## src/rtl/axi_lite_req_master.sv

```systemverilog
// axi_lite_req_master: single-outstanding valid/ready to AXI-Lite master sequencer with sticky watchdog
module axi_lite_req_master #(
  parameter int ADDR_WIDTH = 32,
  parameter int DATA_WIDTH = 32,
  parameter int TIMEOUT_CYCLES = 256
) (
  input  logic                    clk,
  input  logic                    rst,
  input  logic                    req_valid,
  output logic                    req_ready,
  input  logic                    req_write,
  input  logic [ADDR_WIDTH-1:0]   req_addr,
  input  logic [DATA_WIDTH-1:0]   req_wdata,
  input  logic [DATA_WIDTH/8-1:0] req_wstrb,
  output logic                    rsp_valid,
  input  logic                    rsp_ready,
  output logic [DATA_WIDTH-1:0]   rsp_rdata,
  output logic [1:0]              rsp_resp,
  output logic [ADDR_WIDTH-1:0]   m_aw_addr,
  output logic                    m_aw_valid,
  input  logic                    m_aw_ready,
  output logic [DATA_WIDTH-1:0]   m_w_data,
  output logic [DATA_WIDTH/8-1:0] m_w_strb,
  output logic                    m_w_valid,
  input  logic                    m_w_ready,
  input  logic [1:0]              m_b_resp,
  input  logic                    m_b_valid,
  output logic                    m_b_ready,
  output logic [ADDR_WIDTH-1:0]   m_ar_addr,
  output logic                    m_ar_valid,
  input  logic                    m_ar_ready,
  input  logic [DATA_WIDTH-1:0]   m_r_data,
  input  logic [1:0]              m_r_resp,
  input  logic                    m_r_valid,
  output logic                    m_r_ready,
  output logic                    timeout
);
  localparam int CW = TIMEOUT_CYCLES > 0 ? $clog2(TIMEOUT_CYCLES + 1) : 1;
  localparam logic [CW-1:0] TC = CW'(TIMEOUT_CYCLES);
  typedef enum logic [2:0] {IDLE, WR, WRESP, RADDR, RDATA, RESP} state_t;
  state_t state, state_n;
  logic [ADDR_WIDTH-1:0] addr;
  logic [CW-1:0] cnt;
  logic accept, busy;
  assign m_aw_addr = addr;
  assign m_ar_addr = addr;
  always_comb begin
    req_ready = state == IDLE && !rst;
    accept = req_valid && req_ready;
    busy = state == WR || state == WRESP || state == RADDR || state == RDATA;
    m_b_ready = state == WRESP;
    m_r_ready = state == RDATA;
    rsp_valid = state == RESP;
    state_n = state;
    case (state)
      IDLE:    state_n = accept ? (req_write ? WR : RADDR) : IDLE;
      WR:      state_n = (!m_aw_valid || m_aw_ready) && (!m_w_valid || m_w_ready) ? WRESP : WR;
      WRESP:   state_n = m_b_valid ? RESP : WRESP;
      RADDR:   state_n = m_ar_ready ? RDATA : RADDR;
      RDATA:   state_n = m_r_valid ? RESP : RDATA;
      RESP:    state_n = rsp_ready ? IDLE : RESP;
      default: state_n = IDLE;
    endcase
  end
  always_ff @(posedge clk) begin
    if (rst) begin
      state <= IDLE;
      addr <= '0;
      m_w_data <= '0;
      m_w_strb <= '0;
      m_aw_valid <= 1'b0;
      m_w_valid <= 1'b0;
      m_ar_valid <= 1'b0;
      rsp_rdata <= '0;
      rsp_resp <= '0;
      cnt <= '0;
      timeout <= 1'b0;
    end else begin
      state <= state_n;
      if (accept) begin
        addr <= req_addr;
        m_aw_valid <= req_write;
        m_w_valid <= req_write;
        m_ar_valid <= !req_write;
        cnt <= '0;
        if (req_write) begin
          m_w_data <= req_wdata;
          m_w_strb <= req_wstrb;
        end
      end
      if (m_aw_valid && m_aw_ready) m_aw_valid <= 1'b0;
      if (m_w_valid && m_w_ready) m_w_valid <= 1'b0;
      if (m_ar_valid && m_ar_ready) m_ar_valid <= 1'b0;
      if (m_b_ready && m_b_valid) begin
        rsp_resp <= m_b_resp;
        rsp_rdata <= '0;
      end
      if (m_r_ready && m_r_valid) begin
        rsp_resp <= m_r_resp;
        rsp_rdata <= m_r_data;
      end
      if (busy && cnt != TC) cnt <= cnt + 1'b1;
      if (busy && TIMEOUT_CYCLES != 0 && cnt + 1'b1 == TC) timeout <= 1'b1;
    end
  end
endmodule

```

## config.mk

```make
export PLATFORM = asap7
export DESIGN_NAME = axi_lite_req_master
export DESIGN_NICKNAME = d
export VERILOG_FILES = /design/src/rtl/axi_lite_req_master.sv
export SDC_FILE = /design/constraint.sdc
export NUM_CORES = 1
export LEC_CHECK = 0
export ABC_AREA = 1
export BUFFER_PORTS_ARGS = -buffer_cell BUFx2_ASAP7_75t_R
export CAP_MARGIN = 0
export CORE_UTILIZATION = 51
export CORNER = WC
export CTS_BUF_LIST = BUFx4_ASAP7_75t_R BUFx8_ASAP7_75t_R
export DETAILED_ROUTE_END_ITERATION = 16
export PLACE_DENSITY_LB_ADDON = 0.3
export SETUP_SLACK_MARGIN = 5.0
export SLEW_MARGIN = 15
export SYNTH_ARGS = -nofsm -noshare
export SYNTH_HDL_FRONTEND = slang
export SYNTH_SLANG_ARGS = --single-unit
export TNS_END_PERCENT = 20
```

## constraint.sdc

```tcl
# times in ps, capacitances in fF
create_clock -name clk -period 480 [get_ports clk]
set_input_delay 120 -clock clk [delete_from_list [all_inputs] [get_ports clk]]
set_output_delay 120 -clock clk [all_outputs]
set_load 0.5 [all_outputs]
```

==> summary.txt, run 1 <==
Floorplanning
  – Die Width: 14.57 um
  – Die height: ~15 um
  – Core area: around 160 um2
  – I/O Pins: 256
  – Initial Util: 0.5179
  – Die ar.: 212.3 um2
  – FP Rows: 46

Timing
  – Fmax: 2151 MHz
  – Endpoints failing hold: 0
  – Final worst path period need: approximately 460 ps
  – Clock skew: 6.974 ps
  – Final Cycle Share: 0.9687
  – Worst-Margin Slew: 173.1 ps
  – RSZ-0062 raised after global routing: yes
  – PnR worst setup slack: 15.03 ps
  – Finish-stage setup viols: 0
  – Fin Setup TNS: 0 ps
  – Hold slack: 39.36 ps
  – Fin. max-slew vios: 0
  – Max-Slew Margin vs Limit: 0.4590

GRT
  – M4 Resource Use GR: 0.05926
  – First-pass GRT wire length: 2.864 mm
  – Vias in the first global route: roughly 6,000
  – Global routing usage on M3: 0.1844
  – GR M2 Demand/Resource: 0.2235
  – GRT Total Usage: 0.1045
  – Grt ovf: 0
  – Pin count of the biggest net entering global routing: 51
  – Busiest grt layer: M2

Yosys
  – Synthesized Nets: between 700 and 800
  – Syn Area/Cell: ~0.12 um2
  – Simple-gate share of the synthesized area: 0.2142
  – Cell count after synthesis: 658
  – Adder-cell share of the synthesized area: 0
  – Largest family of logic cells by synthesized area: simple AND/OR/NAND/NOR gates
  – XOR/XNOR share of the synthesized area: 0.001990
  – Synthesized flop and latch total: 118
  – Post-synthesis compound-gate area fraction: 0.2110
  – Synthesized cell area: 80.58 um2
  – Ys Warns: 1
  – Sequential area share after synthesis: 0.4270
  – Unique cell type count in the Yosys netlist: 22

Run status
  – Status: completed

Placement
  – Estimated wirelength of the detail-placed design: about 1.4 mm
  – GPL Wtd Cong: 0.5767
  – Number of I/O port buffers: 255
  – Pre-CTS setup slack: 57.02 ps
  – Post-DP Area: 97.58 um2

Cells and area
  – Register area: 34.41 um2
  – Share of post-route cells with drive strength above 1: 0.3964
  – Filler Cell Count: 821
  – Design area: between 100 and 150 um2
  – Multi-input logic area: 34.45 um2
  – Leading cell type in the layout, fill and taps excluded: BUFx2
  – Most frequent cells in the layout: BUFx2 (263), INVx1 (130), DFFHQNx1 (118), NOR2x1 (81), AND3x1 (70)
  – Final net count: 994
  – Layout area overhead: 27.41%
  – ANT cells: 0

Critical path
  – Max Fanout on Critical Path: 3
  – Critical path capture point type: output pin
  – Critical path class: flop to output pin
  – CP max-delay cell: DFFHQNx1
  – Cell Chain, Critical Path: BUFx3 > INVx1 > AND3x2 > BUFx2
  – WP data required: 360 ps
  – Crit path largest cell delay: approximately 88 ps
  – CP arrival: 345 ps
  – CP startpoint kind: flop

Detailed routing
  – DRT Pass-1 Iters: 4
  – Vias per cell: 6.291
  – Post-route ant nets: 0
  – Vias: 6,197
  – Routed wire length: between 1.5 and 2 mm
  – Drt wl/cell: 1.822 um
  – DR iter-0 viols: 121
  – DR DRC count: 0

Clocking
  – Clk buf depth: 2
  – CTS Sinks: 118
  – CTS H-tree depth: 4
  – Clock Tree Root: BUFx4
  – TritonCTS clock tree: built
  – Hold Buf Count CTS: 0
  – CTS Buf Count: 17
  – Clk pin slew, worst setup/hold paths: 23 ps
  – Worst-skew pair later-pin latency: 112 ps

Flow run
  – Max-Cap Viols: 0

Power and ir drop
  – PwrDens: 5732 nW/um2
  – Power Total: 588.5 uW
  – Maximum VDD drop: 2.378 mV
  – Lkg Pwr: 1402 nW

Min path
  – Worst Hold Class: primary input to flop
flip-flops by register name, indices dropped and copies added (netlist names):
signal / cells
rsp_rdata: 32
m_w_valid: 1
timeout: 1
m_ar_addr: 32
m_w_data: 32
rsp_resp: 2
m_aw_valid: 1
state: 3
cnt: 9
m_ar_valid: 1
m_w_strb: 4
worst paths after layout:
path | start | to | slack, ps | cells after the start
min reg2reg | timeout$_SDFFE_PP0P_ | timeout$_SDFFE_PP0P_ | 80 | 1
min | req_addr[29] | m_ar_addr[29]$_SDFFE_PP0P_ | 39 | 2
max reg2reg | state[1]$_SDFF_PP0_ | rsp_rdata[7]$_SDFFE_PP0P_ | 67 | 8
max | state[0]$_SDFF_PP0_ | rsp_valid | 15 | 4
worst max-delay path: cells and delay by family (launching register included):
family                 cells  cell delay [ps]
buffers and inverters      3               94
flip-flops                 1               88
AND/OR/NAND/NOR            1               50
power breakdown:
part	switching, mW	total, mW	leakage, nW	internal (mW)
clock	0.0871	0.213	80.7	0.126
sequential	0.00818	0.263	309	0.254
combinational	0.0582	0.112	1010	0.0530
total	0.154	0.588	1400	0.434
through the flow:
step | util | std cells
floorplan | - | 658
global placement | 0.6272 | 946
detailed placement | 0.6272 | 946
CTS | 0.6585 | 983
global route | 0.6599 | 985
finish | 0.6599 | 985
synthesized netlist by cell type:
cell / number / area [um2]
OA21x2: 34 / 3.470
NOR2x1: 81 / 7.086
OAI22x1: 1 / 0.1458
XOR2x2: 1 / 0.1604
DFFHQNx1: 118 / 34.41
BUFx3: 8 / 0.6998
INVx2: 3 / 0.1750
AND2x2: 2 / 0.1750
OR3x1: 2 / 0.1750
NOR3x1: 1 / 0.1604
INVx1: 132 / 5.774
AOI21x1: 18 / 2.100
OAI21x1: 3 / 0.3499
BUFx2: 62 / 4.520
AOI211x1: 40 / 6.998
AO21x1: 45 / 3.937
NAND2x1: 21 / 1.837
NAND3x1: 8 / 1.283
BUFx6f: 4 / 0.5832
AND4x1: 1 / 0.1021
NAND2x2: 1 / 0.1458
AND3x1: 72 / 6.299
cell families (layout without fill, tap and decap cells):
logic type      count (synthesis)  in the layout
compound gates                141            141
xor+xnor                        1              1
buf+inv                       209            444
flops                         118            118
simple gates                  189            189
per-layer routing:
metal	wire, um	vias up
M6	0	0
M1	-	2487
M7	0	-
M4	268	155
M3	764	475
M5	136	0
M2	625	3080
layout make-up:
class                   count  share of cell area
clock buffers              24             0.03806
repair buffers            277              0.2012
flip-flops and latches    118              0.3351
clock inverters             8            0.005538
well taps                  92             0.02613
inverters                 135             0.05836
multi-input cells         331              0.3356
timing repair:
action,CTS,global route
pin swaps,1,2
resized for setup,1,3
endpoints found under the setup margin,1,4
setup buffers,5,2
gates cloned,0,0
Note: power is estimated with default switching activity, not from simulation.
==> run 2, diff against run 1 <==
PLACE_DENSITY = 0.83   (was not set)
PLACE_DENSITY_LB_ADDON = not set   (was 0.3)
==> run 2 against run 1 <==
Utilization rose by 0.094 points. Clock power is essentially flat. Global-route usage decreased by 0.60 points. Critical path type unchanged. Worst setup slack worse by 5.5 ps. Fmax shrank 1.2%. Via count down 1.9%. Total power is 0.60% lower. Register-to-register slack worse by 47 ps. Worst hold slack gained 1.0 ps.
==> summary.txt, run 2 (synthesis gave the netlist of run 1 again) <==
Detailed routing
  – Highest routed layer: M5
  – DRT Pass-1 Iters: 4
  – Vias per cell: 6.181
  – Routed wl M3: ~730 um
  – Post-route ant nets: 0
  – Drt wl/cell: 1.772 um
  – Routed wire length: roughly 1.7 mm
  – Vias: 6,082
  – WL M2: 625 um
  – DR DRC count: 0
  – Wire length on M4: 273 um
  – DR iter-0 viols: 159

Cells and area
  – Share of post-route cells with drive strength above 1: 0.3946
  – Most frequent cells in the layout: BUFx2 (261), INVx1 (131), DFFHQNx1 (118), NOR2x1 (80), AND3x1 (71)
  – Layout area overhead: 27.59%
  – Leading cell type in the layout, fill and taps excluded: BUFx2
  – ANT cells: 0
  – Finished Layout Cells: 984
  – Final net count: 993

Critical path
  – Critical path class: flop to output pin
  – Cell Chain, Critical Path: BUFx3 > AND3x1 > BUFx2
  – CP bufs+invs: 2
  – Crit path largest cell delay: 106 ps
  – Critical path capture point type: output pin
  – Worst r2r src: state[0]$_SDFF_PP0_
  – CP max-delay cell: DFFHQNx1
  – CP arrival: 350 ps
  – Max Fanout on Critical Path: 4
  – CP top delay family: flip-flops
  – CP startpoint kind: flop
  – Reg2reg setup slack: 20 ps
  – CP startpoint: state[2]$_SDFF_PP0_
  – Reg2Reg Depth: 8
  – R2r endpoint: m_w_data[3]$_SDFFE_PP0P_
  – WP data required: 360 ps

Timing
  – Fin Setup TNS: 0 ps
  – Worst-Margin Slew: 192.0 ps
  – Fmax: 2126 MHz
  – Endpoints failing hold: 0
  – Final worst path period need: approximately 470 ps
  – Clock skew: 7.470 ps
  – Fin. max-slew vios: 0
  – Final Cycle Share: 0.9801
  – RSZ-0062 raised after global routing: yes
  – Finish-stage setup viols: 0
  – Max-Slew Margin vs Limit: 0.4002

Floorplanning
  – Initial Util: 0.5179
  – Die ar.: between 200 and 250 um2
  – Die Width: 14.57 um
  – I/O Pins: 256
  – Die height: 14.57 um
  – Core area: 155.6 um2
  – FP Rows: 46

Power and ir drop
  – Maximum VDD drop: 3.008 mV
  – Power Total: roughly 580 uW
  – Lkg Pwr: 1404 nW
  – PwrDens: 5689 nW/um2

Placement
  – Placed Instances: 949
  – Estimated wirelength of the detail-placed design: roughly 1.3 mm
  – Number of I/O port buffers: 255
  – GPL Wtd Cong: 0.5836

Clocking
  – Hold Buf Count CTS: 0
  – CTS Buf Count: 17
  – Clk pin slew, worst setup/hold paths: about 24 ps
  – TritonCTS clock tree: built
  – Clock Tree Root: BUFx4
  – CTS Sinks: 118
  – CTS H-tree depth: 4
  – Clk buf depth: 2
  – Worst-skew pair later-pin latency: ~110 ps

GRT
  – Grt ovf: 0
  – First-pass GRT wire length: about 2.7 mm
  – Pin count of the biggest net entering global routing: 51
  – GRT Total Usage: 0.09854
  – Vias in the first global route: 5,826

Flow run
  – Max-Cap Viols: 0

Min path
  – WHS Endpoint: m_ar_addr[14]$_SDFFE_PP0P_
  – Worst Hold Class: primary input to flop
  – Hold Path Cell Cnt: 2
  – HP Start: req_addr[14]

Run status
  – Status: completed
## run 2: changes by cell type in the layout (fill, tap and decap cells not counted), sizes merged
cell	previous run	this run
BUF	301	297
INV	143	146
## run 2: report_power, final
part | internal, mW | switching, mW | leakage (nW) | total (mW)
logic | 0.0529 | 0.0575 | 1010 | 0.111
clock network | 0.118 | 0.0919 | 80.2 | 0.210
registers | 0.254 | 0.00855 | 309 | 0.263
total | 0.426 | 0.158 | 1400 | 0.585
## run 2: what timing repair did
action	4_1_cts	5_1_grt
setup buffers	0	3
gates resized for setup	0	6
pin swaps	0	3
endpoints found under the hold margin	0	0
setup endpoints to repair	1	4
## run 2: layout make-up
type | count | area, um2
Fill cell | 827 | 52.78
Multi-Input combinational cell | 331 | 34.60
Sequential cell | 118 | 34.41
Timing Repair Buffer | 276 | 20.72
Inverter | 135 | 5.978
Clock buffer | 21 | 3.528
Tap cell | 92 | 2.683
Clock inverter | 11 | 0.9040
## run 2: how the worst max path moves through the flow
stage | end | slack [ps] | cells after the start
finish | m_b_ready | 10 | 3
global route | req_ready | -8 | 4
CTS | m_r_ready | 4 | 3
detailed placement | state[0]$_SDFF_PP0_ | 40 | 7
global placement | state[0]$_SDFF_PP0_ | 42 | 7
floorplan | state[1]$_SDFF_PP0_ | 55 | 9
## run 2: per-stage QoR
step                hold slack (ps)  instance area [um2]  setup slack (ps)    util
global placement              79.32                97.93             42.50  0.6294
floorplan                     76.36                80.58             55.40       -
detailed placement            80.23                97.93             40.03  0.6294
finish                        40.39                102.8             9.543  0.6608
CTS                           37.63                102.4             4.483  0.6579
global route                  31.27                102.8            -8.024  0.6608
## run 2: per-layer routing
layer,vias to the layer above,track usage
M6,0,0
M4,128,0.05683
M3,454,0.1747
M5,0,0.04228
M2,3015,0.2146
M7,-,0
M1,2485,-
==> run 3, diff against run 2 <==
CORE_MARGIN = 2.5   (was not set)
==> run 3 against run 2 <==
Global-route usage down 1.7 points. Total power down 0.11%. Register-to-register slack better by 43 ps. Sequential cell count stayed put. Critical path depth rose by 1. Non-clock buffer count shrank 1. Cell area decreased by 0.31%. Worst setup slack better by 13 ps. Fmax grew 2.8%. Cell count is 0.41% lower. Die area rose by 45%. Critical path type unchanged. Highest routed layer unchanged.
==> summary.txt, run 3 (synthesis gave the netlist of run 1 again) <==
Detailed routing
  – Drt wl/cell: between 2 and 2.5 um
  – Wire length on M4: roughly 430 um
  – Post-route ant nets: 0
  – DR iter-0 viols: 149
  – Routed wl M3: 787 um
  – Vias per cell: 6.289
  – WL M2: 741 um
  – Vias: between 6,000 and 7,000
  – Routed wire length: 2.164 mm
  – DR DRC count: 0
  – DRT Pass-1 Iters: 4

Floorplanning
  – Core area: about 150 um2
  – Die ar.: a little over 300 um2
  – I/O Pins: about 260
  – Initial Util: 0.5294
  – Die height: 17.57 um
  – Die Width: 17.57 um
  – FP Rows: 45

Min path
  – HP Start: req_addr[24]
  – WHS Endpoint: m_ar_addr[24]$_SDFFE_PP0P_
  – Hold Path Cell Cnt: 2
  – Worst Hold Class: primary input to flop

Timing
  – Finish-stage setup viols: 0
  – Fin. max-slew vios: 0
  – Final worst path period need: 457.8 ps
  – Max-Slew Margin vs Limit: 0.3928
  – Fmax: about 2200 MHz
  – Clock skew: between 7 and 8 ps
  – RSZ-0062 raised after global routing: yes
  – Hold slack: slightly below 40 ps
  – Endpoints failing hold: 0
  – Fin Setup TNS: 0 ps
  – Final Cycle Share: 0.9537
  – Worst-Margin Slew: 194.3 ps
  – PnR worst setup slack: 22.25 ps

Clocking
  – Hold Buf Count CTS: 0
  – TritonCTS clock tree: built
  – CTS H-tree depth: 4
  – Clock Tree Root: BUFx4
  – Clk pin slew, worst setup/hold paths: 23 ps
  – CTS Buf Count: 17
  – CTS Sinks: around 120
  – Clk buf depth: 2
  – Worst-skew pair later-pin latency: 113 ps

Critical path
  – Critical path capture point type: output pin
  – Reg2Reg Depth: 7
  – CP arrival: around 340 ps
  – CP max-delay cell: DFFHQNx1
  – WP data required: 360 ps
  – Critical path class: flop to output pin
  – Reg2reg setup slack: approximately 63 ps
  – Max Fanout on Critical Path: 4
  – R2r endpoint: m_ar_addr[3]$_SDFFE_PP0P_
  – Crit path largest cell delay: 97 ps
  – Cell Chain, Critical Path: NAND2x1 > INVx1 > AND2x2 > BUFx3
  – Worst r2r src: state[0]$_SDFF_PP0_
  – CP startpoint kind: flop

Power and ir drop
  – PwrDens: 5700 nW/um2
  – Maximum VDD drop: 1.895 mV
  – Lkg Pwr: 1396 nW
  – Power Total: between 500 and 600 uW

GRT
  – First-pass GRT wire length: between 3 and 4 mm
  – Vias in the first global route: 5,768
  – GRT Total Usage: 0.08199
  – M4 Resource Use GR: 0.07819
  – Grt ovf: 0
  – Busiest grt layer: M2
  – Pin count of the biggest net entering global routing: 49
  – Global routing usage on M3: 0.1242
  – GR M2 Demand/Resource: 0.1636

Placement
  – Post-DP Area: 97.51 um2
  – Placed Instances: around 940
  – Estimated wirelength of the detail-placed design: 1.719 mm
  – GPL Wtd Cong: 0.5695
  – Pre-CTS setup slack: 45.09 ps
  – Number of I/O port buffers: around 260

Cells and area
  – Finished Layout Cells: 980
  – Layout area overhead: 27.19%
  – Final net count: 992
  – ANT cells: 0
  – Share of post-route cells with drive strength above 1: 0.3910
  – Most frequent cells in the layout: BUFx2 (262), INVx1 (131), DFFHQNx1 (118), NOR2x1 (81), AND3x1 (72)
  – Design area: roughly 100 um2
  – Filler Cell Count: 861
  – Leading cell type in the layout, fill and taps excluded: BUFx2
  – Final core occ: 0.6734

Flow run
  – Max-Cap Viols: 0

Run status
  – Status: completed
## run 3: cell count changes in the layout (fill, tap and decap cells not counted), moves of 2 or more
cell / delta
BUFx4: +2
BUFx6f: -2
INVx3: +2
INVx4: -5
BUFx10: +2
BUFx3: -2
## run 3: worst max path at each step
| stage | startpoint | endpoint | slack (ps) |
|---|---|---|---|
| after floorplan | rst | state[1]$_SDFF_PP0_ | 55 |
| after global routing | state[0]$_SDFF_PP0_ | req_ready | 2 |
| after detailed placement | rst | state[0]$_SDFF_PP0_ | 45 |
| after global placement | rst | state[0]$_SDFF_PP0_ | 49 |
| after CTS | state[1]$_SDFF_PP0_ | m_r_ready | 11 |
| final | state[0]$_SDFF_PP0_ | req_ready | 22 |
## run 3: final cells by class
| type | instances | area (um2) | area share |
|---|---|---|---|
| multi-input cells | 331 | 34.42 | 0.3358 |
| flip-flops and latches | 118 | 34.41 | 0.3357 |
| repair buffers | 275 | 20.73 | 0.2023 |
| inverters | 135 | 5.978 | 0.05832 |
| clock buffers | 23 | 3.732 | 0.03642 |
| well taps | 90 | 2.624 | 0.02560 |
| clock inverters | 8 | 0.5978 | 0.005832 |
## run 3: what timing repair did
action                                  CTS  global route
resized for setup                         0             1
setup buffers                             0             3
endpoints found under the setup margin    0             4
## run 3: per-layer routing
metal | vias up | share of wire
M7 | - | 0
M6 | 0 | 0
M5 | 0 | 0.096
M4 | 138 | 0.20
M3 | 471 | 0.36
M2 | 3072 | 0.34
M1 | 2482 | -
## run 3: report_power, final
group,switching (mW),internal (mW),leakage [nW],total [mW]
Clock,0.0871,0.121,78.1,0.208
Combinational,0.0591,0.0526,1010,0.113
Sequential,0.00835,0.254,309,0.263
## run 3: worst max-delay path, delay by kind of cell, from the launching register on
family,cells,cell delay (ps)
buffers and inverters,2,51
flip-flops,1,97
AND/OR/NAND/NOR,2,77
